The PDK used here is IHP SG13G2 with a modified .lib file: the timing, capacitance and power values were changed, while the .lef, .gds and wire RC files are unchanged. All results below are for the modified .lib, and differ from what the original PDK gives.

--- config.mk ---
export PLATFORM = ihp-sg13g2
export DESIGN_NAME = tick_timer_flat
export DESIGN_NICKNAME = d
export VERILOG_FILES = /design/src/rtl/tick_timer_if.sv /design/src/rtl/tick_timer.sv /design/src/flat_wrapper.sv
export SDC_FILE = /design/constraint.sdc
export NUM_CORES = 1
export LEC_CHECK = 0
export ABC_AREA = 1
export ABC_CLOCK_PERIOD_IN_PS = 5200
export BUFFER_PORTS_ARGS = -buffer_cell sg13g2_buf_2
export CAP_MARGIN = 20
export CORE_AREA = 20 20 130 241
export DETAILED_ROUTE_END_ITERATION = 10
export DIE_AREA = 0 0 150 261
export HOLD_SLACK_MARGIN = 0.02
export LIB_FILES = /design/modified/sg13g2_stdcell_typ_1p20V_25C.lib
export PLACE_DENSITY = 0.75
export REMOVE_ABC_BUFFERS = 1
export SKIP_LAST_GASP = 1
export SLEW_MARGIN = 20
export SYNTH_ARGS = -nofsm -noshare
export SYNTH_HDL_FRONTEND = slang
export SYNTH_SLANG_ARGS = --single-unit
--- constraint.sdc ---
create_clock -name clock -period 5.2 [get_ports clock]
set_clock_uncertainty 0.1 [all_clocks]
set_input_delay 0.26 -clock clock [delete_from_list [all_inputs] [get_ports clock]]
set_output_delay 0.26 -clock clock [all_outputs]
set_load 0.01 [all_outputs]
--- src/rtl/tick_timer_if.sv ---
// Control/status bundle for tick_timer: the master drives the controls, the slave
// (the timer) returns the tick, busy flag and counters.
interface tick_timer_if #(
  parameter int WIDTH = 32,
  parameter int CNT_W = 16
);
  logic             start;
  logic             stop;
  logic             mode;
  logic             period_load;
  logic [WIDTH-1:0] period_in;
  logic             tick;
  logic             busy;
  logic [WIDTH-1:0] count;
  logic [CNT_W-1:0] tick_count;

  modport master (
    output start, stop, mode, period_load, period_in,
    input  tick, busy, count, tick_count
  );

  modport slave (
    input  start, stop, mode, period_load, period_in,
    output tick, busy, count, tick_count
  );
endinterface

--- src/rtl/tick_timer.sv ---
// Programmable periodic/one-shot tick generator used as the LFU aging time base.
// Optional prescaler enabled by defining TICK_TIMER_PRESCALE_EN.
module tick_timer #(
  parameter int WIDTH          = 32,
  parameter int DEFAULT_PERIOD = 24999999,
  parameter int CNT_W          = 16,
  parameter int PRESCALE       = 1
) (
  input  logic         clock,
  input  logic         rst,
  tick_timer_if.slave  bus
);

  typedef enum logic [0:0] {
    IDLE = 1'b0,
    RUN  = 1'b1
  } state_e;

  function automatic logic [WIDTH-1:0] clamp_period(input logic [WIDTH-1:0] x);
    logic [WIDTH-1:0] r;
    if (x == {WIDTH{1'b0}}) begin
      r = WIDTH'(1);
    end else begin
      r = x;
    end
    return r;
  endfunction

  localparam logic [WIDTH-1:0] RST_PERIOD = clamp_period(WIDTH'(DEFAULT_PERIOD));

  state_e           state_q, state_d;
  logic [WIDTH-1:0] count_q, count_d;
  logic [WIDTH-1:0] p_active_q, p_active_d;
  logic [WIDTH-1:0] p_pending_q, p_pending_d;
  logic [CNT_W-1:0] tick_count_q, tick_count_d;
  logic             tick_q, tick_d;
  logic             mode_q, mode_d;
  logic             step_s;

`ifdef TICK_TIMER_PRESCALE_EN
  localparam int PRE_W = (PRESCALE > 1) ? $clog2(PRESCALE) : 1;
  logic [PRE_W-1:0] pre_q, pre_d;

  // Prescaler: counting advances only on the last prescaler phase.
  always_comb begin
    step_s = (pre_q == PRE_W'(PRESCALE - 1));
    if (bus.stop || bus.start) begin
      pre_d = {PRE_W{1'b0}};
    end else if (state_q == RUN) begin
      if (step_s) begin
        pre_d = {PRE_W{1'b0}};
      end else begin
        pre_d = pre_q + PRE_W'(1);
      end
    end else begin
      pre_d = {PRE_W{1'b0}};
    end
  end

  // Prescaler register.
  always_ff @(posedge clock) begin
    if (rst) begin
      pre_q <= {PRE_W{1'b0}};
    end else begin
      pre_q <= pre_d;
    end
  end
`else
  assign step_s = 1'b1;
`endif

  // Next-state logic; stop outranks start, start outranks counting.
  always_comb begin
    state_d      = state_q;
    count_d      = count_q;
    tick_d       = 1'b0;
    tick_count_d = tick_count_q;
    p_active_d   = p_active_q;
    mode_d       = mode_q;
    if (bus.period_load) begin
      p_pending_d = clamp_period(bus.period_in);
    end else begin
      p_pending_d = p_pending_q;
    end

    if (bus.stop) begin
      state_d = IDLE;
      count_d = {WIDTH{1'b0}};
    end else if (bus.start) begin
      state_d      = RUN;
      count_d      = {WIDTH{1'b0}};
      tick_count_d = {CNT_W{1'b0}};
      mode_d       = bus.mode;
      if (bus.period_load) begin
        p_active_d = clamp_period(bus.period_in);
      end else begin
        p_active_d = p_pending_q;
      end
    end else begin
      case (state_q)
        RUN: begin
          if (step_s) begin
            if (count_q == p_active_q - WIDTH'(1)) begin
              // Wrap: the pending period takes effect only here or on start.
              count_d    = {WIDTH{1'b0}};
              tick_d     = 1'b1;
              p_active_d = p_pending_q;
              if (tick_count_q != {CNT_W{1'b1}}) begin
                tick_count_d = tick_count_q + CNT_W'(1);
              end else begin
                tick_count_d = tick_count_q;
              end
              if (mode_q) begin
                state_d = IDLE;
              end else begin
                state_d = RUN;
              end
            end else begin
              count_d = count_q + WIDTH'(1);
            end
          end else begin
            count_d = count_q;
          end
        end
        IDLE: begin
          count_d = {WIDTH{1'b0}};
        end
        default: begin
          state_d = IDLE;
          count_d = {WIDTH{1'b0}};
        end
      endcase
    end
  end

  // State and datapath registers.
  always_ff @(posedge clock) begin
    if (rst) begin
      state_q      <= IDLE;
      count_q      <= {WIDTH{1'b0}};
      tick_q       <= 1'b0;
      tick_count_q <= {CNT_W{1'b0}};
      p_active_q   <= RST_PERIOD;
      p_pending_q  <= RST_PERIOD;
      mode_q       <= 1'b0;
    end else begin
      state_q      <= state_d;
      count_q      <= count_d;
      tick_q       <= tick_d;
      tick_count_q <= tick_count_d;
      p_active_q   <= p_active_d;
      p_pending_q  <= p_pending_d;
      mode_q       <= mode_d;
    end
  end

  assign bus.tick       = tick_q;
  assign bus.busy       = (state_q == RUN);
  assign bus.count      = count_q;
  assign bus.tick_count = tick_count_q;

endmodule

--- src/flat_wrapper.sv ---
// flat-port wrapper written by rule: the top's interface ports become plain ports
module tick_timer_flat 
#(
  parameter int WIDTH          = 32,
  parameter int DEFAULT_PERIOD = 24999999,
  parameter int CNT_W          = 16,
  parameter int PRESCALE       = 1
)
  (clock, rst, bus_start, bus_stop, bus_mode, bus_period_load, bus_period_in, bus_tick, bus_busy, bus_count, bus_tick_count);
  tick_timer_if #(.WIDTH(WIDTH), .CNT_W(CNT_W)) bus_i ();
  input  logic clock;
  input  logic rst;
  input wire logic [$bits(bus_i.start)-1:0] bus_start;
  input wire logic [$bits(bus_i.stop)-1:0] bus_stop;
  input wire logic [$bits(bus_i.mode)-1:0] bus_mode;
  input wire logic [$bits(bus_i.period_load)-1:0] bus_period_load;
  input wire logic [$bits(bus_i.period_in)-1:0] bus_period_in;
  output wire logic [$bits(bus_i.tick)-1:0] bus_tick;
  output wire logic [$bits(bus_i.busy)-1:0] bus_busy;
  output wire logic [$bits(bus_i.count)-1:0] bus_count;
  output wire logic [$bits(bus_i.tick_count)-1:0] bus_tick_count;
  assign bus_i.start = bus_start;
  assign bus_i.stop = bus_stop;
  assign bus_i.mode = bus_mode;
  assign bus_i.period_load = bus_period_load;
  assign bus_i.period_in = bus_period_in;
  assign bus_tick = bus_i.tick;
  assign bus_busy = bus_i.busy;
  assign bus_count = bus_i.count;
  assign bus_tick_count = bus_i.tick_count;
  tick_timer #(.WIDTH(WIDTH), .DEFAULT_PERIOD(DEFAULT_PERIOD), .CNT_W(CNT_W), .PRESCALE(PRESCALE)) u_core (.clock(clock), .rst(rst), .bus(bus_i));
endmodule
--- ihp-sg13g2_excerpts/config.mk ---
# Some lines of ihp-sg13g2/config.mk
# A value set with ?= is a default, which the design's own settings replace.
export DONT_USE_CELLS += \
sg13g2_lgcp_1 \
sg13g2_sighold \
sg13g2_slgcp_1 \
sg13g2_dfrbp_2
export CORE_MARGIN ?= 17.5
export PLACE_DENSITY ?= 0.65
export MIN_ROUTING_LAYER    ?= Metal2
export MAX_ROUTING_LAYER    ?= Metal5
--- ihp-sg13g2_excerpts/tech.lef ---
# Some lines of ihp-sg13g2/lef/sg13g2_tech.lef
LAYER Metal1
  TYPE ROUTING ;
  DIRECTION HORIZONTAL ;
  PITCH 0.42 ;
  WIDTH 0.16 ;
END Metal1
LAYER Metal2
  TYPE ROUTING ;
  DIRECTION VERTICAL ;
  PITCH 0.48 ;
  WIDTH 0.20 ;
END Metal2
LAYER Metal3
  TYPE ROUTING ;
  DIRECTION HORIZONTAL ;
  PITCH 0.42 ;
  WIDTH 0.20 ;
END Metal3
LAYER Metal4
  TYPE ROUTING ;
  DIRECTION VERTICAL ;
  PITCH 0.48 ;
  WIDTH 0.20 ;
END Metal4
LAYER Metal5
  TYPE ROUTING ;
  DIRECTION HORIZONTAL ;
  PITCH 0.42 ;
  WIDTH 0.20 ;
END Metal5
# Some lines of ihp-sg13g2/lef/sg13g2_stdcell.lef
SITE CoreSite
  CLASS CORE ;
  SIZE 0.48 BY 3.78 ;
END CoreSite
--- ihp-sg13g2_excerpts/setRC.tcl ---
# Some lines of ihp-sg13g2/setRC.tcl
# Resistance in kohm and capacitance in pF, per um of wire. Final timing uses extracted values instead.
set_layer_rc -layer Metal2 -resistance 2.53519E-03 -capacitance 1.69121E-04
set_layer_rc -layer Metal3 -resistance 1.54329E-03 -capacitance 1.82832E-04
set_layer_rc -layer Metal4 -resistance 6.31424E-04 -capacitance 1.66454E-04
set_layer_rc -layer Metal5 -resistance 6.84051E-04 -capacitance 8.57431E-05
set_wire_rc -signal -resistance 2.07259E-03 -capacitance 1.73072E-04
set_wire_rc -clock -resistance 2.48603E-03 -capacitance 1.44812E-04
--- ihp-sg13g2_excerpts/modified/cells.lib ---
/* Modified .lib (not the original IHP SG13G2 values) */
/* Excerpt of the modified library that the flow read. It holds, for a selection of cell families,
   the type with the most total area after synthesis of run 1. Some cells of the worst setup path
   after synthesis of run 1 are included. Some of that path's arcs have their delay table, with only
   the index points near the path's slews and loads. Further tables are examples, with their first
   few index points only. Other cells, attributes and tables are omitted. */
/* /design/modified/sg13g2_stdcell_typ_1p20V_25C.lib (modified) */
library (sg13g2_stdcell_typ_1p20V_25C) {
  delay_model : table_lookup;
  capacitive_load_unit (1,pf);
  leakage_power_unit : "1pW";
  time_unit : "1ns";
  voltage_unit : "1V";
  nom_voltage : 1.2;
  power_lut_template (POWER_7x7ds1) {
    variable_1 : input_transition_time;
    variable_2 : total_output_net_capacitance;
  }
  lu_table_template (TIMING_DELAY_7x7ds1) {
    variable_1 : input_net_transition;
    variable_2 : total_output_net_capacitance;
  }
  power_lut_template (passive_POWER_7x1ds1) {
    variable_1 : input_transition_time;
  }
  cell (sg13g2_a21oi_1) {
    area : 9.072;
    cell_leakage_power : 147.675;
    pin (Y) {
      direction : "output";
      function : "!((A1*A2)+B1)";
      timing () {
        related_pin : "A1";
        timing_sense : negative_unate;
        timing_type : combinational;
        cell_rise (TIMING_DELAY_7x7ds1) {
          index_1 ("0.0186, 0.0966");
          index_2 ("0.001, 0.0234");
          values ( \
            "0.0567613, 0.216231", \
            "0.0879038, 0.255506" \
          );
        }
      }
      internal_power () {
        related_pin : "B1";
        rise_power (POWER_7x7ds1) {
          index_1 ("0.0186, 0.0966");
          index_2 ("0.001, 0.0234, 0.039");
          values ( \
            "0.00171973, 0.00206285, 0.0020312", \
            "0.00167415, 0.00187201, 0.00190884" \
          );
        }
      }
    }
    pin (A1) {
      direction : "input";
      capacitance : 0.00301392;
    }
    pin (A2) {
      direction : "input";
      capacitance : 0.00304949;
    }
    pin (B1) {
      direction : "input";
      capacitance : 0.00287829;
    }
  }
  cell (sg13g2_and2_1) {
    area : 9.072;
    cell_leakage_power : 200.911;
    pin (X) {
      direction : "output";
      function : "(A*B)";
      timing () {
        related_pin : "A";
        timing_sense : positive_unate;
        timing_type : combinational;
        cell_rise (TIMING_DELAY_7x7ds1) {
          index_1 ("0.0186, 0.0966");
          index_2 ("0.001, 0.0234, 0.039");
          values ( \
            "0.0762421, 0.155344, 0.205603", \
            "0.11326, 0.193482, 0.243653" \
          );
        }
      }
    }
    pin (A) {
      direction : "input";
      capacitance : 0.00282224;
    }
    pin (B) {
      direction : "input";
      capacitance : 0.00281509;
    }
  }
  cell (sg13g2_buf_1) {
    area : 7.2576;
    cell_leakage_power : 103.698;
    pin (X) {
      direction : "output";
      function : "A";
      timing () {
        related_pin : "A";
        timing_sense : positive_unate;
        timing_type : combinational;
        cell_rise (TIMING_DELAY_7x7ds1) {
          index_1 ("0.0186, 0.0966");
          index_2 ("0.001, 0.0234");
          values ( \
            "0.0775334, 0.179891", \
            "0.12944, 0.232796" \
          );
        }
      }
    }
    pin (A) {
      direction : "input";
      capacitance : 0.00208232;
    }
  }
  cell (sg13g2_dfrbpq_1) {
    area : 48.9888;
    cell_leakage_power : 469.675;
    pin (Q) {
      direction : "output";
      function : "IQ";
      timing () {
        related_pin : "CLK";
        timing_sense : non_unate;
        timing_type : rising_edge;
        cell_rise (TIMING_DELAY_7x7ds1) {
          index_1 ("0.0186, 0.0966");
          index_2 ("0.0234, 0.039");
          values ( \
            "0.276945, 0.33109", \
            "0.324627, 0.378918" \
          );
        }
      }
    }
    pin (CLK) {
      direction : "input";
      capacitance : 0.00254811;
      internal_power () {
        rise_power (passive_POWER_7x1ds1) {
          index_1 ("0.0186, 0.0966");
          values ( \
            "0.0151341, 0.0146049" \
          );
        }
      }
    }
    pin (D) {
      direction : "input";
      capacitance : 0.00130605;
    }
    pin (RESET_B) {
      direction : "input";
      capacitance : 0.00467973;
    }
    ff (IQ,IQN) {
      clear : "RESET_B'";
      clocked_on : "CLK";
      next_state : "D";
    }
  }
  cell (sg13g2_inv_1) {
    area : 5.4432;
    cell_leakage_power : 115.296;
    pin (Y) {
      direction : "output";
      function : "!(A)";
      timing () {
        related_pin : "A";
        timing_sense : negative_unate;
        timing_type : combinational;
        cell_fall (TIMING_DELAY_7x7ds1) {
          index_1 ("0.0186, 0.0966");
          index_2 ("0.001, 0.0234, 0.039");
          values ( \
            "0.0298257, 0.108222, 0.159912", \
            "0.0595263, 0.176775, 0.233223" \
          );
        }
      }
    }
    pin (A) {
      direction : "input";
      capacitance : 0.00369901;
    }
  }
  cell (sg13g2_inv_2) {
    area : 7.2576;
    pin (Y) {
      direction : "output";
      function : "!(A)";
      timing () {
        related_pin : "A";
        timing_sense : negative_unate;
        timing_type : combinational;
        cell_fall (TIMING_DELAY_7x7ds1) {
          index_1 ("0.0186, 0.0966, 0.174");
          index_2 ("0.001, 0.0468, 0.078");
          values ( \
            "0.0259542, 0.1075, 0.159234", \
            "0.0513272, 0.175874, 0.23256", \
            "0.0644433, 0.226785, 0.293418" \
          );
        }
      }
    }
    pin (A) {
      direction : "input";
      capacitance : 0.0073206;
    }
  }
  cell (sg13g2_mux2_1) {
    area : 18.144;
    cell_leakage_power : 325.167;
    pin (X) {
      direction : "output";
      function : "(!S*A0)+(S*A1)";
      timing () {
        related_pin : "A0";
        timing_sense : positive_unate;
        timing_type : combinational;
        cell_rise (TIMING_DELAY_7x7ds1) {
          index_1 ("0.0186, 0.0966, 0.174");
          index_2 ("0.001, 0.0234, 0.039");
          values ( \
            "0.122087, 0.231219, 0.299815", \
            "0.176967, 0.286613, 0.355359", \
            "0.214313, 0.325339, 0.394305" \
          );
        }
      }
    }
    pin (A0) {
      direction : "input";
      capacitance : 0.00300299;
    }
    pin (A1) {
      direction : "input";
      capacitance : 0.00311538;
    }
    pin (S) {
      direction : "input";
      capacitance : 0.00545433;
    }
  }
  cell (sg13g2_nand2_1) {
    area : 7.2576;
    cell_leakage_power : 108.869;
    pin (Y) {
      direction : "output";
      function : "!(A*B)";
    }
    pin (A) {
      direction : "input";
      capacitance : 0.00386715;
    }
    pin (B) {
      direction : "input";
      capacitance : 0.00399068;
    }
  }
  cell (sg13g2_nand2_2) {
    area : 10.8864;
    pin (Y) {
      direction : "output";
      function : "!(A*B)";
      timing () {
        related_pin : "A";
        timing_sense : negative_unate;
        timing_type : combinational;
        cell_fall (TIMING_DELAY_7x7ds1) {
          index_1 ("0.0186, 0.0966, 0.174, 0.3294");
          index_2 ("0.001, 0.0468, 0.078");
          values ( \
            "0.0535749, 0.24798, 0.376321", \
            "0.0939219, 0.327878, 0.457779", \
            "0.116687, 0.397277, 0.535147", \
            "0.147328, 0.506465, 0.667635" \
          );
        }
      }
    }
    pin (A) {
      direction : "input";
      capacitance : 0.00749277;
    }
    pin (B) {
      direction : "input";
      capacitance : 0.00765559;
    }
  }
  cell (sg13g2_nor2_1) {
    area : 7.2576;
    cell_leakage_power : 83.7527;
    pin (Y) {
      direction : "output";
      function : "!(A+B)";
      timing () {
        related_pin : "B";
        timing_sense : negative_unate;
        timing_type : combinational;
        cell_rise (TIMING_DELAY_7x7ds1) {
          index_1 ("0.0966, 0.174");
          index_2 ("0.001, 0.0234");
          values ( \
            "0.0664829, 0.231634", \
            "0.0805686, 0.269552" \
          );
        }
      }
      internal_power () {
        related_pin : "B";
        rise_power (POWER_7x7ds1) {
          index_1 ("0.0186, 0.0966");
          index_2 ("0.001, 0.0234");
          values ( \
            "0.00261938, 0.0031093", \
            "0.00252156, 0.00281228" \
          );
        }
      }
    }
    pin (A) {
      direction : "input";
      capacitance : 0.00392248;
    }
    pin (B) {
      direction : "input";
      capacitance : 0.00376559;
    }
  }
  cell (sg13g2_nor3_2) {
    area : 16.3296;
    pin (Y) {
      direction : "output";
      function : "!(A+B+C)";
      timing () {
        related_pin : "C";
        timing_sense : negative_unate;
        timing_type : combinational;
        cell_rise (TIMING_DELAY_7x7ds1) {
          index_1 ("0.0966, 0.174, 0.3294");
          index_2 ("0.001, 0.0468");
          values ( \
            "0.0792612, 0.322436", \
            "0.0955219, 0.357331", \
            "0.117862, 0.425001" \
          );
        }
      }
    }
    pin (A) {
      direction : "input";
      capacitance : 0.00743;
    }
    pin (B) {
      direction : "input";
      capacitance : 0.00741982;
    }
    pin (C) {
      direction : "input";
      capacitance : 0.00718769;
    }
  }
  cell (sg13g2_o21ai_1) {
    area : 9.072;
    cell_leakage_power : 131.706;
    pin (Y) {
      direction : "output";
      function : "!((A1+A2)*B1)";
      timing () {
        related_pin : "A1";
        timing_sense : negative_unate;
        timing_type : combinational;
        cell_rise (TIMING_DELAY_7x7ds1) {
          index_1 ("0.0186, 0.0966");
          index_2 ("0.001, 0.0234, 0.039");
          values ( \
            "0.108283, 0.362276, 0.536194", \
            "0.154464, 0.414772, 0.589149" \
          );
        }
      }
    }
    pin (A1) {
      direction : "input";
      capacitance : 0.00394471;
    }
    pin (A2) {
      direction : "input";
      capacitance : 0.0039085;
    }
    pin (B1) {
      direction : "input";
      capacitance : 0.00375527;
    }
  }
  cell (sg13g2_tiehi) {
    area : 7.2576;
    cell_leakage_power : 59.8081;
    pin (L_HI) {
      direction : "output";
      function : "1";
    }
  }
  cell (sg13g2_xnor2_1) {
    area : 14.5152;
    cell_leakage_power : 294.098;
    pin (Y) {
      direction : "output";
      function : "!(A^B)";
      timing () {
        related_pin : "A";
        timing_sense : non_unate;
        timing_type : combinational;
        cell_rise (TIMING_DELAY_7x7ds1) {
          index_1 ("0.0186, 0.0966, 0.174");
          index_2 ("0.001, 0.0234");
          values ( \
            "0.0854019, 0.292672", \
            "0.128642, 0.343175", \
            "0.155504, 0.386796" \
          );
        }
      }
    }
    pin (A) {
      direction : "input";
      capacitance : 0.00730833;
    }
    pin (B) {
      direction : "input";
      capacitance : 0.0066148;
    }
  }
}
The following results are with the modified .lib, not the original.
* Yosys cells after proc, flatten, opt, wreduce, memory -nomap -nowiden
Cells that the tools add are included.
Operators by class: eq/ne operators 2, reductions and logical operators 10, $add $sub $neg 3, muxes and demuxes 16, bitwise operators 2
Operator list (count):
- 2-to-1 mux 32 bit | 6
- 2-to-1 mux 16 bit | 4
- case mux 32 bit (2 select lines) | 1
- adder 32 x 1 -> 32 bit (second input constant) | 1
- == test 32 bit | 1
- zero test 32 bit | 1
- subtractor 32 x 1 -> 32 bit (second input constant) | 1
- adder 16 x 1 -> 16 bit (second input constant) | 1
- != test 16 bit (second input constant) | 1
- nonzero test 2 bit | 3
- 2-to-1 mux 1 bit | 5
- AND reduction 4 bit | 1
- OR reduction 4 bit | 1
- AND reduction 3 bit | 1
- OR reduction 3 bit | 1
- NOT 1 bit | 2
- AND reduction 2 bit | 1
- OR reduction 2 bit | 1
Storage, ports and cells: bits of input ports 38, logic and storage cells 40, output and inout bits 50, bits in registers 115

* Longest topological paths before layout
Gate-level depths: netlist of run 1.
depth after elaboration 5, mapped depth 32, gate-level depth less buffers 32

* Worst setup path before layout of run 1
Ideal clock, no wire load.
path type flip-flop to flip-flop, from register u_core.count_q[0] (netlist: u_core.bus.count[0]), to register u_core.count_q[30] (netlist: u_core.bus.count[30]), period minus slack after synthesis 5395 ps, path buffers 0, data required time 4935 ps, setup slack -195 ps, stages on the path, launching flop included 33, library setup time 165 ps, arrival time 5130 ps, cells stage by stage dfrbpq_1 -> nand2_2 -> nor2_2 -> inv_1 -> nor3_1 -> nand2_2 -> nor3_2 -> nand2_2 -> inv_1 -> nand2_2 -> nor2_1 -> nand2_2 -> nor2b_1 -> nand2_2 -> nor2_1 -> nand2_2 -> nor2_1 -> nand2_2 -> nor2b_1 -> nand2_2 -> nor2b_2 -> nand2_2 -> nor2_2 -> nand2_2 -> nor2_1 -> nand2_1 -> nor2_1 -> inv_2 -> nor3_1 -> nand2_1 -> inv_1 -> nor2_1 -> nor3_1
Between the ends: longest elaborated chain between the ends 3, elaborated cells between the ends (all ways) 4, those cells by class add/sub (1); eq/ne (1); mux (2)
RTL lines:
- start: declaration | RTL line tick_timer.sv:32 | logic [WIDTH-1:0] count_q, count_d;
- start signal: assignment | RTL line tick_timer.sv:140 | count_q <= {WIDTH{1'b0}};
- start signal: assignment | RTL line tick_timer.sv:148 | count_q <= count_d;
- adder 32 x 1 -> 32 bit or == test 32 bit (tied branches) | RTL line tick_timer.sv:119, tick_timer.sv:103
- 2-to-1 mux 32 bit * | RTL line tick_timer.sv:103 | if (count_q == p_active_q - WIDTH'(1)) begin
- case mux 32 bit (2 select lines) * | RTL line tick_timer.sv:100 | case (state_q)
Every way passes the cells marked *; elsewhere a longest branch is shown, timed or not. A chain may end at the register's enable or synchronous reset.

* Final worst setup path of run 1
from register u_core.p_active_q[2], to register u_core.tick_count_q[1] (netlist: u_core.bus.tick_count[1])
Between the ends: longest elaborated chain between the ends 4
RTL lines:
- start: declaration | RTL line tick_timer.sv:33 | logic [WIDTH-1:0] p_active_q, p_active_d;
- start signal: assignment | RTL line tick_timer.sv:151 | p_active_q <= p_active_d;
- subtractor 32 x 1 -> 32 bit | RTL line tick_timer.sv:103
- == test 32 bit | RTL line tick_timer.sv:103
- nonzero test 2 bit (no line)
- AND reduction 4 bit (no line)
- end signal: assignment | RTL line tick_timer.sv:142 | tick_count_q <= {CNT_W{1'b0}};
- end signal: assignment | RTL line tick_timer.sv:150 | tick_count_q <= tick_count_d;
- end: declaration | RTL line tick_timer.sv:35 | logic [CNT_W-1:0] tick_count_q, tick_count_d;
No other way between the ends.

* Use of the excerpt's cells after synthesis of run 1
Cells by type:
- dfrbpq_1 | count 115, area of all instances 5633.7 sq um
- nor2_1 | count 249, area of all instances 1807.1 sq um
- a21oi_1 | count 123, area of all instances 1115.9 sq um
- inv_1 | count 141, area of all instances 767.5 sq um
- buf_1 | count 25, area of all instances 181.4 sq um
- o21ai_1 | count 17, area of all instances 154.2 sq um
- nand2_1 | count 21, area of all instances 152.4 sq um
- nand2_2 | count 14, area of all instances 152.4 sq um
- xnor2_1 | count 9, area of all instances 130.6 sq um
- and2_1 | count 11, area of all instances 99.8 sq um
- nor3_2 | count 4, area of all instances 65.3 sq um
- inv_2 | count 8, area of all instances 58.1 sq um
- mux2_1 | count 1, area of all instances 18.1 sq um
- tiehi | count 1, area of all instances 7.3 sq um
- types not in the excerpt (19) | count 195, area of all instances 2030.3 sq um
- total | count 934, area of all instances 12374.2 sq um

* Worst setup path after synthesis of run 1, arc by arc
Ideal clock, no wire load.
Start of the path: path type flip-flop to flip-flop, clock arrival at the launching flip-flop 0.0000 ns
Arc by arc:
- dfrbpq_1 | timing arc CLK to Q, transitions rise to rise, input slew 0.0000 ns, load capacitance 0.0322 pF, arc delay 0.2962 ns, arrival at the output 0.2962 ns
- nand2_2 | timing arc A to Y, transitions rise to fall, input slew 0.1730 ns, load capacitance 0.0107 pF, arc delay 0.1755 ns, arrival at the output 0.4717 ns
- nor2_2 | timing arc B to Y, transitions fall to rise, input slew 0.1329 ns, load capacitance 0.0115 pF, arc delay 0.1124 ns, arrival at the output 0.5840 ns
- inv_1 | timing arc A to Y, transitions rise to fall, input slew 0.0946 ns, load capacitance 0.0073 pF, arc delay 0.0915 ns, arrival at the output 0.6756 ns
- nor3_1 | timing arc C to Y, transitions fall to rise, input slew 0.0641 ns, load capacitance 0.0153 pF, arc delay 0.2275 ns, arrival at the output 0.9030 ns
- nand2_2 | timing arc A to Y, transitions rise to fall, input slew 0.2607 ns, load capacitance 0.0143 pF, arc delay 0.2278 ns, arrival at the output 1.1308 ns
- nor3_2 | timing arc C to Y, transitions fall to rise, input slew 0.1770 ns, load capacitance 0.0153 pF, arc delay 0.1780 ns, arrival at the output 1.3089 ns
- nand2_2 | timing arc A to Y, transitions rise to fall, input slew 0.1710 ns, load capacitance 0.0036 pF, arc delay 0.1318 ns, arrival at the output 1.4407 ns
- inv_1 | timing arc A to Y, transitions fall to rise, input slew 0.0951 ns, load capacitance 0.0153 pF, arc delay 0.1426 ns, arrival at the output 1.5833 ns
- nand2_2 | timing arc A to Y, transitions rise to fall, input slew 0.1211 ns, load capacitance 0.0073 pF, arc delay 0.1354 ns, arrival at the output 1.7187 ns
- nor2_1 | timing arc B to Y, transitions fall to rise, input slew 0.0997 ns, load capacitance 0.0153 pF, arc delay 0.1732 ns, arrival at the output 1.8918 ns
- nand2_2 | timing arc A to Y, transitions rise to fall, input slew 0.1713 ns, load capacitance 0.0073 pF, arc delay 0.1543 ns, arrival at the output 2.0462 ns
- [... 9 more ...]
- nand2_2 | timing arc A to Y, transitions rise to fall, input slew 0.1273 ns, load capacitance 0.0107 pF, arc delay 0.1562 ns, arrival at the output 3.6988 ns
- nor2_2 | timing arc B to Y, transitions fall to rise, input slew 0.1189 ns, load capacitance 0.0153 pF, arc delay 0.1255 ns, arrival at the output 3.8243 ns
- nand2_2 | timing arc A to Y, transitions rise to fall, input slew 0.1082 ns, load capacitance 0.0073 pF, arc delay 0.1305 ns, arrival at the output 3.9548 ns
- nor2_1 | timing arc B to Y, transitions fall to rise, input slew 0.1003 ns, load capacitance 0.0116 pF, arc delay 0.1460 ns, arrival at the output 4.1007 ns
- nand2_1 | timing arc A to Y, transitions rise to fall, input slew 0.1403 ns, load capacitance 0.0037 pF, arc delay 0.1450 ns, arrival at the output 4.2457 ns
- nor2_1 | timing arc B to Y, transitions fall to rise, input slew 0.1061 ns, load capacitance 0.0151 pF, arc delay 0.1743 ns, arrival at the output 4.4201 ns
- inv_2 | timing arc A to Y, transitions rise to fall, input slew 0.1710 ns, load capacitance 0.0073 pF, arc delay 0.0861 ns, arrival at the output 4.5062 ns
- nor3_1 | timing arc C to Y, transitions fall to rise, input slew 0.0621 ns, load capacitance 0.0116 pF, arc delay 0.1884 ns, arrival at the output 4.6946 ns
- nand2_1 | timing arc A to Y, transitions rise to fall, input slew 0.2110 ns, load capacitance 0.0036 pF, arc delay 0.1678 ns, arrival at the output 4.8624 ns
- inv_1 | timing arc A to Y, transitions fall to rise, input slew 0.1264 ns, load capacitance 0.0077 pF, arc delay 0.1087 ns, arrival at the output 4.9711 ns
- nor2_1 | timing arc B to Y, transitions rise to fall, input slew 0.0879 ns, load capacitance 0.0039 pF, arc delay 0.0576 ns, arrival at the output 5.0287 ns
- nor3_1 | timing arc A to Y, transitions fall to rise, input slew 0.0482 ns, load capacitance 0.0013 pF, arc delay 0.1016 ns, arrival at the output 5.1303 ns
End of the path: arrival time 5.1303 ns, data required time 4.9349 ns, setup slack -0.1954 ns

The following results are with the modified .lib, not the original.
==> results of run 1 <==
## sequential cells by signal, summed over array words and instances (netlist names)
signal and count:
u_core.p_pending_q 32, u_core.p_active_q 32, u_core.bus.tick_count 16, u_core.bus.busy 1, u_core.bus.count 32, u_core.bus.tick 1
u_core.mode_q 1
## cell usage after synthesis
master	number	area share [%]
a21o_1	1	0.10
a21oi_1	123	9.0
a21oi_2	1	0.12
a22oi_1	1	0.088
and2_1	11	0.81
and3_1	1	0.10
and4_1	2	0.23
buf_1	25	1.5
buf_2	4	0.29
buf_4	8	0.94
buf_8	4	0.76
dfrbpq_1	115	46
inv_1	141	6.2
inv_2	8	0.47
inv_4	1	0.088
mux2_1	1	0.15
nand2_1	21	1.2
nand2_2	14	1.2
nand2b_1	1	0.073
nand3_1	1	0.073
nand4_1	4	0.35
nor2_1	249	15
nor2_2	4	0.35
nor2b_1	26	1.9
nor2b_2	1	0.10
nor3_1	116	8.5
nor3_2	4	0.53
nor4_1	11	0.97
nor4_2	7	1.2
o21ai_1	17	1.2
tiehi	1	0.059
xnor2_1	9	1.1
xor2_1	1	0.12
## layout make-up
class                   count  area [µm²]  share of cell area (%)
flip-flops and latches    115        5640                    32.2
multi-input cells         627        5860                    33.5
inverters                 150         856                    4.90
repair buffers            240        2680                    15.3
clock buffers              62        1620                    9.27
tie cells                 115         835                    4.77
## worst max path at each step
stage	from	to	slack, ns	cells past startpoint
2_1_floorplan	u_core.p_active_q[0]	u_core.bus.tick_count[14]	-0.94	27
3_3_place_gp	u_core.p_active_q[1]	u_core.p_active_q[13]	0.04	29
3_5_place_dp	u_core.p_active_q[0]	u_core.bus.tick_count[3]	-0.15	30
4_1_cts	u_core.p_active_q[0]	u_core.bus.count[26]	-0.02	30
5_1_grt	u_core.p_active_q[2]	u_core.bus.tick_count[3]	-0.55	29
6_report	u_core.p_active_q[2]	u_core.bus.tick_count[1]	-0.15	31
## per-stage QoR
step	power [mW]	hold slack, ns	setup TNS (ns)	setup slack (ns)	std cells
final	3.02	0.0626	-5.38	-0.146	1309
after global routing	3.10	0.0464	-37.11	-0.554	1309
after global placement	1.84	0.273	0	0.0356	1190
after CTS	3.00	0.0212	-0.0624	-0.0246	1298
after floorplan	1.78	0.228	-39.97	-0.942	1007
after detailed placement	1.84	0.286	-5.01	-0.154	1190
## where the power goes
| group | internal, mW | switching [mW] |
|---|---|---|
| clock network | 0.818 | 0.331 |
| registers | 1.66 | 0.0221 |
| logic | 0.0772 | 0.111 |
## metal layers
| layer | track usage (%) | vias to the layer above | part of all wire [%] |
|---|---|---|---|
| Metal1 | - | 3711 | - |
| Metal4 | 0.0687 | 2 | 4.2 |
| Metal5 | 0 | - | 0.042 |
| Metal3 | 11.4 | 199 | 35 |
| Metal2 | 26.3 | 2959 | 60 |
## repair_timing
item / CTS / global route
hold buffers: 38 / 0
resized for setup: 29 / 82
setup buffers: 8 / 13
pin swaps: 6 / 34
endpoints found under the hold margin: 39 / 0
endpoints found under the setup margin: 62 / 82
## worst max-delay path, delay by kind of cell, from the launching register on
kind	cells	cell delay, ns
AOI/OAI and AO/OA	1	0.20
buffers and inverters	5	0.83
DFF	1	0.25
and+or+nand+nor	25	3.80
## cells by family after synthesis
| kind of cell | count (synthesis) | share of synthesized area [%] |
|---|---|---|
| mux | 1 | 0.147 |
| simple gates | 473 | 32.3 |
| flops | 115 | 45.5 |
| xor+xnor | 10 | 1.17 |
| compound gates | 143 | 10.6 |
| other cells | 1 | 0.0587 |
| buf+inv | 191 | 10.2 |
==> insert_results.sql, run 1 <==
INSERT INTO impl_metrics (metric_group, metric, value, unit) VALUES
('synthesis', 'postSynthCellCount', '934', ''),
('sta', 'max_freq', '187', 'MHz'),
('grt', 'antenna_found_initial', '0', ''),
('grt', 'grt_pass1_wl', '40700', 'µm'),
('outcome', 'violations', 'fanout limit, setup timing', ''),
('outcome', 'status', 'finished with violations', ''),
('die', 'rows', '57', ''),
('routing', 'detailroute.wirelength.metal4', '1120', 'µm'),
('routing', 'final_antenna_net_count', '0', ''),
('routing', 'drt-vias-per-instance', '5.25', ''),
('place', 'placed_area', '14500', 'µm²'),
('worst_setup_path', 'r2r-end', 'u_core.bus.tick_count[1]', ''),
('clock_tree', 'ctsRootBufferMaster', 'buf_8', ''),
('hold_path', 'whs_path_depth', '4', ''),
('hold_path', 'min-delay-start', 'bus_period_in[31]', ''),
('pwr', 'irDropWorstVdd', '0.00404', 'V'),
('sta', 'rsz0062_at_grt', 'yes', ''),
('sta', 'headroom_to_the_max_slew_limit', '81.2', '%'),
('worst_setup_path', 'path_class', 'reg -> reg', ''),
('hold_path', 'hold_end', 'u_core.p_pending_q[31]', ''),
('routing', 'metal3_length', '9400', 'µm'),
('clock_tree', 'h_tree_level_count', '5', ''),
('grt', 'grtUsageTotal', '9.08', '%'),
('pwr', 'total_leakage_power', '516', 'nW'),
('synthesis', 'syn_area', '12400', 'µm²'),
('die', 'die_height', '261', 'µm'),
('grt', 'grt_remaining_overflow', '0', ''),
('sta', 'final_critical_path_setup_slack', '-0.146', 'ns'),
('worst_setup_path', 'worst_setup_path_end_kind', 'flip-flop', ''),
('routing', 'routed_length_on_metal2', '16000', 'µm'),
('worst_setup_path', 'worst_ep_arrival_time', '5.67', 'ns'),
('die', 'dieArea', '39200', 'µm²'),
('clock_tree', 'cts.reportedPaths.clkPinSlew', '0.04', 'ns'),
('worst_setup_path', 'start_kind', 'flip-flop', ''),
('synthesis', 'synth_seq_area_share', '45.5', '%'),
('place', 'routabilityCongestion', '0.534', ''),
('die', 'ioPinCount', '88', ''),
('worst_setup_path', 'critical_path.max_stage_delay', '0.25', 'ns'),
('synthesis', 'yosysWarningCount', '1', ''),
('routing', 'dr.first_iter.drc_count', '443', ''),
('sta', 'worst_pin_slew', '0.472', 'ns'),
('clock_tree', 'tritoncts', 'done', ''),
('die', 'nWellTaps', '0', ''),
('cells_and_area', 'final_common_cell', 'nor2_1', ''),
('synthesis', 'synth_area_per_cell', '13.2', 'µm²'),
('run', 'drv.max_cap_violation_count', '0', ''),
('place', 'detailed_place_hpwl', '18900', 'µm'),
('grt', 'grt_start_max_net_pins', '17', ''),
('routing', 'route.detailed.wl_per_inst', '20.2', 'µm'),
('place', 'io_buffer_count', '87', ''),
('clock_tree', 'insertion_delay', '0.59', 'ns'),
('clock_tree', 'clock_path_buffers', '3', ''),
('cells_and_area', 'filler_cell_count', '1102', ''),
('routing', 'routed_wl', '26500', 'µm'),
('sta', 'fanout_violations', '1', ''),
('cells_and_area', 'antennaDiodeCount', '0', ''),
('clock_tree', 'cts_num_sinks', '115', ''),
('sta', 'timing_max_transition_violations_final', '0', ''),
('cells_and_area', 'final_area', '17500', 'µm²'),
('hold_path', 'hold_path_class', 'in -> reg', ''),
('sta', 'fin_crit_sh', '103', '%'),
('die', 'start_util', '52.5', '%'),
('die', 'floorplan.core_area', '23600', 'µm²'),
('routing', 'detail_route.first_pass.iterations', '5', ''),
('sta', 'timing.final.setup_violations', '61', ''),
('cells_and_area', 'layout_common_cells', 'nor2_1, inv_1, tiehi', ''),
('sta', 'number_of_hold_violations_in_the_final_report', '0', ''),
('grt', 'grt_pass1_vias', '6393', ''),
('routing', 'route.vias.total', '6871', ''),
('cells_and_area', 'fin_nets', '1336', ''),
('routing', 'drc', '0', '');
No activity file was read; power rests on OpenSTA's default activity.
==> run 2, diff against run 1 <==
--- a/config.mk
+++ b/config.mk
@@ -9,9 +9,9 @@
 export ABC_CLOCK_PERIOD_IN_PS = 5200
 export BUFFER_PORTS_ARGS = -buffer_cell sg13g2_buf_2
 export CAP_MARGIN = 20
-export CORE_AREA = 20 20 130 241
+export CORE_AREA = 20 20 167 185
 export DETAILED_ROUTE_END_ITERATION = 10
-export DIE_AREA = 0 0 150 261
+export DIE_AREA = 0 0 187 205
 export HOLD_SLACK_MARGIN = 0.02
 export LIB_FILES = /design/modified/sg13g2_stdcell_typ_1p20V_25C.lib
 export PLACE_DENSITY = 0.75
@@ -21,3 +21,4 @@
 export SYNTH_ARGS = -nofsm -noshare
 export SYNTH_HDL_FRONTEND = slang
 export SYNTH_SLANG_ARGS = --single-unit
+export TNS_END_PERCENT = 20
The following results are with the modified .lib, not the original.
==> run 2 against run 1 <==
Net effect:
- the flow finishes with violations (fanout limit)
- hold slack got worse by 0.028 ns
- fmax up 3.7%
- worst setup slack gained 0.19 ns
- largest cell class unchanged
==> insert_results.sql, run 2 (synthesis gave the netlist of run 1 again) <==
INSERT INTO impl_metrics (metric_group, metric, value, unit) VALUES
('grt', 'grt_pass1_vias', '6503', ''),
('cells_and_area', 'final_common_cell', 'nor2_1', ''),
('cells_and_area', 'layout_common_cells', 'nor2_1, inv_1, a21oi_1', ''),
('grt', 'grt_remaining_overflow', '0', ''),
('clock_tree', 'clock_path_buffers', '3', ''),
('routing', 'drc', '0', ''),
('die', 'rows', '42', ''),
('hold_path', 'min-delay-start', 'bus_period_in[11]', ''),
('worst_setup_path', 'timing.critical_path.required', '5.52', 'ns'),
('routing', 'routed_wl', '25200', 'µm'),
('sta', 'rsz0062_at_grt', 'yes', ''),
('sta', 'finalCriticalPeriod', '5.16', 'ns'),
('pwr', 'intPower', '2.55', 'mW'),
('pwr', 'power.sequential.fraction', '55.8', '%'),
('routing', 'drt-vias-per-instance', '5.14', ''),
('cells_and_area', 'fin_nets', '1345', ''),
('routing', 'route.vias.total', '6775', ''),
('place', 'routabilityCongestion', '0.523', ''),
('place', 'placed_cells', '1190', ''),
('cells_and_area', 'antennaDiodeCount', '0', ''),
('die', 'floorplan.core_area', '23200', 'µm²'),
('clock_tree', 'ctsRootBufferMaster', 'buf_8', ''),
('worst_setup_path', 'path_class', 'reg -> reg', ''),
('pwr', 'share_clk_of_total_power', '38.4', '%'),
('clock_tree', 'cts_inserted_buffers', '49', ''),
('place', 'io_buffer_count', '87', ''),
('sta', 'timing_max_transition_violations_final', '0', ''),
('worst_setup_path', 'reg2reg_from', 'u_core.p_active_q[0]', ''),
('cells_and_area', 'finalNonFillerCells', '1318', ''),
('grt', 'grtUsageTotal', '8.76', '%'),
('sta', 'hold_ws', '0.0347', 'ns'),
('worst_setup_path', 'critical_path.max_stage_delay', '0.24', 'ns'),
('worst_setup_path', 'cp_max_fo', '8', ''),
('clock_tree', 'cts_num_sinks', '115', ''),
('outcome', 'violations', 'fanout limit', ''),
('sta', 'max_freq', '194', 'MHz'),
('sta', 'headroom_to_the_max_slew_limit', '84.7', '%'),
('hold_path', 'hold_path_class', 'in -> reg', ''),
('die', 'die_height', '205', 'µm'),
('pwr', 'power.share.switching', '15.4', '%'),
('routing', 'final_antenna_net_count', '0', ''),
('grt', 'antenna_found_initial', '0', ''),
('sta', 'timing.final.setup_violations', '0', ''),
('routing', 'detail_route.first_pass.iterations', '5', ''),
('pwr', 'total_leakage_power', '501', 'nW'),
('die', 'dieArea', '38300', 'µm²'),
('routing', 'dr.first_iter.drc_count', '305', ''),
('die', 'die_w', '187', 'µm'),
('sta', 'worst_pin_slew', '0.384', 'ns'),
('cells_and_area', 'filler_cell_count', '1087', ''),
('pwr', 'p_per_area', '173', 'nW/µm²'),
('sta', 'fin_tns_setup', '0', 'ns'),
('pwr', 'power.switching', '0.463', 'mW'),
('clock_tree', 'cts.reportedPaths.clkPinSlew', '0.04', 'ns'),
('die', 'nWellTaps', '0', ''),
('sta', 'fanout_violations', '1', ''),
('routing', 'route.detailed.wl_per_inst', '19.1', 'µm'),
('worst_setup_path', 'critical_path_cell_count', '32', ''),
('grt', 'grt_start_max_net_pins', '17', ''),
('die', 'ioPinCount', '88', ''),
('pwr', 'irDropWorstVdd', '0.00192', 'V'),
('worst_setup_path', 'crit_family', 'simple AND/OR/NAND/NOR gates', ''),
('place', 'detailed_place_hpwl', '17800', 'µm'),
('pwr', 'total_power', '3.01', 'mW'),
('worst_setup_path', 'start_kind', 'flip-flop', ''),
('worst_setup_path', 'worst_ep_arrival_time', '5.48', 'ns'),
('outcome', 'status', 'finished with violations', ''),
('worst_setup_path', 'sum_of_buffers_and_inverters_on_the_critical_path', '5', ''),
('hold_path', 'whs_path_depth', '5', ''),
('sta', 'number_of_hold_violations_in_the_final_report', '0', ''),
('clock_tree', 'h_tree_level_count', '5', ''),
('cells_and_area', 'area.growth.synth_to_final', '40.5', '%'),
('clock_tree', 'tritoncts', 'done', ''),
('worst_setup_path', 'worst_setup_startpoint', 'u_core.p_active_q[0]', ''),
('worst_setup_path', 'critical-path-slowest-cell', 'dfrbpq_2', ''),
('worst_setup_path', 'worst_setup_path_end_kind', 'flip-flop', ''),
('worst_setup_path', 'worstRegToRegCells', '32', ''),
('pwr', 'combinationalPowerShare', '5.8', '%'),
('cells_and_area', 'post_route_cells_drive_above_1_share', '20.9', '%'),
('clock_tree', 'insertion_delay', '0.60', 'ns'),
('grt', 'grt_pass1_wl', '39200', 'µm'),
('die', 'start_util', '53.2', '%'),
('sta', 'fin_crit_sh', '99.2', '%'),
('run', 'drv.max_cap_violation_count', '0', '');
## run 2: layer usage
metal / wire [µm] / global-route usage (%) / up-vias / share of wire (%)
Metal4: 885 / 0.0922 / 0 / 3.5
Metal2: 14500 / 23.4 / 2904 / 58
Metal1: - / - / 3725 / -
Metal3: 9800 / 12.6 / 146 / 39
Metal5: 0 / 0 / - / 0
## run 2: worst paths after layout
kind,to,slack (ns)
max reg2reg,u_core.bus.tick_count[9],0.04
min,u_core.p_pending_q[11],0.03
min reg2reg,u_core.bus.tick_count[15],0.29
max,u_core.bus.tick_count[9],0.04
## run 2: area by class of cell
| class | instances | area (µm²) | share of cell area, % |
|---|---|---|---|
| timing repair buffer | 249 | 2680 | 15.4 |
| tie | 115 | 835 | 4.80 |
| multi-input combinational | 627 | 5760 | 33.1 |
| clock buffer | 62 | 1620 | 9.33 |
| inverter | 150 | 840 | 4.83 |
| sequential | 115 | 5640 | 32.4 |
## run 2: power by group through the flow
stage	Combinational, mW	Sequential [mW]	Clock (mW)
floorplan	0.0899	1.69	0
global placement	0.145	1.69	0
detailed placement	0.148	1.70	0
CTS	0.167	1.68	1.17
global route	0.196	1.68	1.22
finish	0.176	1.68	1.16
## run 2: repair_timing
item | in CTS | in global routing
pin swaps | 31 | 27
setup buffers | 9 | 23
hold buffers | 34 | 1
endpoints found under the setup margin | 64 | 82
gates resized for setup | 35 | 43
hold endpoints to repair | 33 | 1
## run 2: worst reg2reg max path, delay by kind of cell, from the launching register on
family / cells / stage delay [ns]
AND/OR/NAND/NOR: 25 / 3.58
AO/OA/AOI/OAI: 2 / 0.22
flip-flops: 1 / 0.24
buffers and inverters: 5 / 0.89
## run 2: through the flow
step | worst slack [ns] | utilization, % | area, µm²
after global routing | -0.353 | 74.8 | 17400
after CTS | -0.144 | 72.6 | 16900
after floorplan | -0.942 | - | 12800
after detailed placement | -0.0951 | 62.2 | 14500
final | 0.0426 | 74.8 | 17400
after global placement | -0.0300 | 62.2 | 14500
==> run 3, diff against run 2 <==
==> constraint.sdc (replaced) <==
create_clock -name clock -period 5.2 [get_ports clock]
set_clock_uncertainty 0.1 [all_clocks]
set_input_delay 0.52 -clock clock [delete_from_list [all_inputs] [get_ports clock]]
set_output_delay 0.52 -clock clock [all_outputs]
set_load 0.01 [all_outputs]
The following results are with the modified .lib, not the original.
==> run 3 against run 2 <==
Net effect:
- the run still ends with fanout limit unresolved
- largest cell class unchanged
- final cell count shrank 2.7%
- via count shrank 3.7%
- first-iteration DRC count shrank 5.6%
==> insert_results.sql, run 3 (synthesis gave the netlist of run 1 again) <==
INSERT INTO impl_metrics (metric_group, metric, value, unit) VALUES
('outcome', 'status', 'finished with violations', ''),
('outcome', 'violations', 'fanout limit', ''),
('sta', 'timing_max_transition_violations_final', '0', ''),
('cells_and_area', 'layout_common_cells', 'nor2_1, inv_1, a21oi_1', ''),
('routing', 'detail_route.first_pass.iterations', '4', ''),
('sta', 'headroom_to_the_max_slew_limit', '84.5', '%'),
('cells_and_area', 'post_route_cells_drive_above_1_share', '21.4', '%'),
('worst_setup_path', 'path_class', 'reg -> reg', ''),
('clock_tree', 'cts.reportedPaths.clkPinSlew', '0.04', 'ns'),
('worst_setup_path', 'rrSetupSlack', '0.02', 'ns'),
('sta', 'fanout_violations', '1', ''),
('place', 'detailed_place_hpwl', '17800', 'µm'),
('die', 'die_w', '187', 'µm'),
('grt', 'antenna_found_initial', '0', ''),
('clock_tree', 'h_tree_level_count', '5', ''),
('sta', 'finalCriticalPeriod', '5.18', 'ns'),
('grt', 'grt_pass1_wl', '37900', 'µm'),
('grt', 'grt_pass1_vias', '6328', ''),
('place', 'routabilityCongestion', '0.523', ''),
('die', 'nWellTaps', '0', ''),
('die', 'rows', '42', ''),
('routing', 'dr.first_iter.drc_count', '288', ''),
('clock_tree', 'insertion_delay', '0.60', 'ns'),
('cells_and_area', 'fin_nets', '1310', ''),
('sta', 'max_freq', '193', 'MHz'),
('die', 'ioPinCount', '88', ''),
('place', 'dp_slack', '-0.0951', 'ns'),
('sta', 'final_critical_path_setup_slack', '0.0188', 'ns'),
('place', 'placed_cells', '1190', ''),
('die', 'die_height', '205', 'µm'),
('hold_path', 'whs_path_depth', '2', ''),
('sta', 'rsz0062_at_grt', 'yes', ''),
('sta', 'worst_pin_slew', '0.389', 'ns'),
('pwr', 'total_leakage_power', '522', 'nW'),
('routing', 'routed_wl', '24300', 'µm'),
('grt', 'grt_remaining_overflow', '0', ''),
('pwr', 'share_clk_of_total_power', '38.5', '%'),
('sta', 'timing.final.setup_violations', '0', ''),
('cells_and_area', 'filler_cell_count', '1146', ''),
('clock_tree', 'cts_num_sinks', '115', ''),
('pwr', 'power.switching', '0.456', 'mW'),
('pwr', 'irDropWorstVdd', '0.00192', 'V'),
('routing', 'drt-vias-per-instance', '5.08', ''),
('routing', 'drc', '0', ''),
('worst_setup_path', 'worstRegToRegCells', '32', ''),
('cells_and_area', 'area.growth.synth_to_final', '35.9', '%'),
('routing', 'final_antenna_net_count', '0', ''),
('pwr', 'power.share.switching', '15.2', '%'),
('run', 'drv.max_cap_violation_count', '0', ''),
('cells_and_area', 'finalNonFillerCells', '1283', ''),
('hold_path', 'hold_end', 'u_core.p_pending_q[29]', ''),
('grt', 'grt_start_max_net_pins', '17', ''),
('place', 'io_buffer_count', '87', ''),
('routing', 'route.vias.total', '6521', ''),
('worst_setup_path', 'start_kind', 'flip-flop', ''),
('worst_setup_path', 'worst_setup_path_end_kind', 'flip-flop', ''),
('worst_setup_path', 'critical-path-slowest-cell', 'dfrbpq_2', ''),
('worst_setup_path', 'timing.critical_path.required', '5.52', 'ns'),
('clock_tree', 'ctsRootBufferMaster', 'buf_8', ''),
('worst_setup_path', 'worst_ep_arrival_time', '5.50', 'ns'),
('hold_path', 'min-delay-start', 'rst', ''),
('die', 'dieArea', '38300', 'µm²'),
('sta', 'number_of_hold_violations_in_the_final_report', '0', ''),
('pwr', 'power.sequential.fraction', '56.1', '%'),
('worst_setup_path', 'cp_max_fo', '8', ''),
('pwr', 'intPower', '2.54', 'mW'),
('die', 'floorplan.core_area', '23200', 'µm²'),
('cells_and_area', 'final_common_cell', 'nor2_1', ''),
('clock_tree', 'clock_path_buffers', '3', ''),
('cells_and_area', 'antennaDiodeCount', '0', ''),
('die', 'start_util', '53.2', '%'),
('worst_setup_path', 'critical_path.max_stage_delay', '0.24', 'ns'),
('worst_setup_path', 'r2r-end', 'u_core.bus.tick_count[9]', ''),
('clock_tree', 'cts_inserted_buffers', '49', ''),
('sta', 'fin_crit_sh', '99.6', '%'),
('routing', 'route.detailed.wl_per_inst', '18.9', 'µm'),
('worst_setup_path', 'reg2reg_from', 'u_core.p_active_q[0]', ''),
('pwr', 'p_per_area', '178', 'nW/µm²'),
('grt', 'grtUsageTotal', '8.47', '%'),
('clock_tree', 'tritoncts', 'done', ''),
('hold_path', 'hold_path_class', 'in -> reg', ''),
('pwr', 'combinationalPowerShare', '5.4', '%');
## run 3: layout make-up
type / count / area (µm²) / area share, %
repair buffers: 214 / 2110 / 12.6
clock buffers: 62 / 1620 / 9.65
multi-input cells: 627 / 5760 / 34.3
flip-flops and latches: 115 / 5640 / 33.6
inverters: 150 / 840 / 5.00
tie cells: 115 / 835 / 4.96
## run 3: how the worst max path moves through the flow
stage | cells past startpoint | from | endpoint | slack, ns
3_5_place_dp | 29 | u_core.p_active_q[0] | u_core.p_active_q[13] | -0.1
4_1_cts | 32 | u_core.p_active_q[1] | u_core.bus.tick_count[11] | -0.14
5_1_grt | 31 | u_core.p_active_q[0] | u_core.bus.tick_count[9] | -0.35
3_3_place_gp | 29 | u_core.p_active_q[0] | u_core.p_active_q[13] | -0.03
6_report | 32 | u_core.p_active_q[0] | u_core.bus.tick_count[9] | 0.02
2_1_floorplan | 27 | u_core.p_active_q[0] | u_core.bus.tick_count[14] | -0.94
## run 3: per-layer routing
metal / GRT usage (%) / wire length, µm / up-vias
Metal1: - / - / 3655
Metal2: 22.4 / 13900 / 2749
Metal3: 12.4 / 9590 / 117
Metal4: 0.0922 / 770 / 0
Metal5: 0 / 0 / -
## run 3: timing repair
action	CTS	global route
pin swaps	31	27
hold buffers	0	0
gates resized for setup	35	43
setup buffers	9	23
setup endpoints to repair	64	82
## run 3: power groups by stage
stage	clock, mW	sequential [mW]	combinational, mW
2_1_floorplan	0	1.69	0.0899
3_3_place_gp	0	1.69	0.145
3_5_place_dp	0	1.70	0.148
4_1_cts	1.17	1.68	0.154
5_1_grt	1.22	1.68	0.181
6_report	1.15	1.68	0.161
## run 3: per-stage QoR
| stage | TNS (ns) | instance area, µm² | hold slack, ns | util (%) | total power, mW |
|---|---|---|---|---|---|
| after global routing | -22.13 | 16800 | 0.0583 | 72.3 | 3.08 |
| after global placement | -0.0998 | 14500 | 0.278 | 62.2 | 1.84 |
| after detailed placement | -1.74 | 14500 | 0.281 | 62.2 | 1.84 |
| final | 0 | 16800 | 0.0878 | 72.3 | 2.99 |
| after CTS | -5.96 | 16300 | 0.0638 | 70.2 | 3.00 |
| after floorplan | -39.97 | 12800 | 0.264 | - | 1.78 |
## run 3: worst max-delay path, delay by kind of cell (launching register included)
| family | cells | cell delay (ns) |
|---|---|---|
| flops | 1 | 0.24 |
| buf+inv | 5 | 0.89 |
| simple gates | 25 | 3.58 |
| compound gates | 2 | 0.23 |
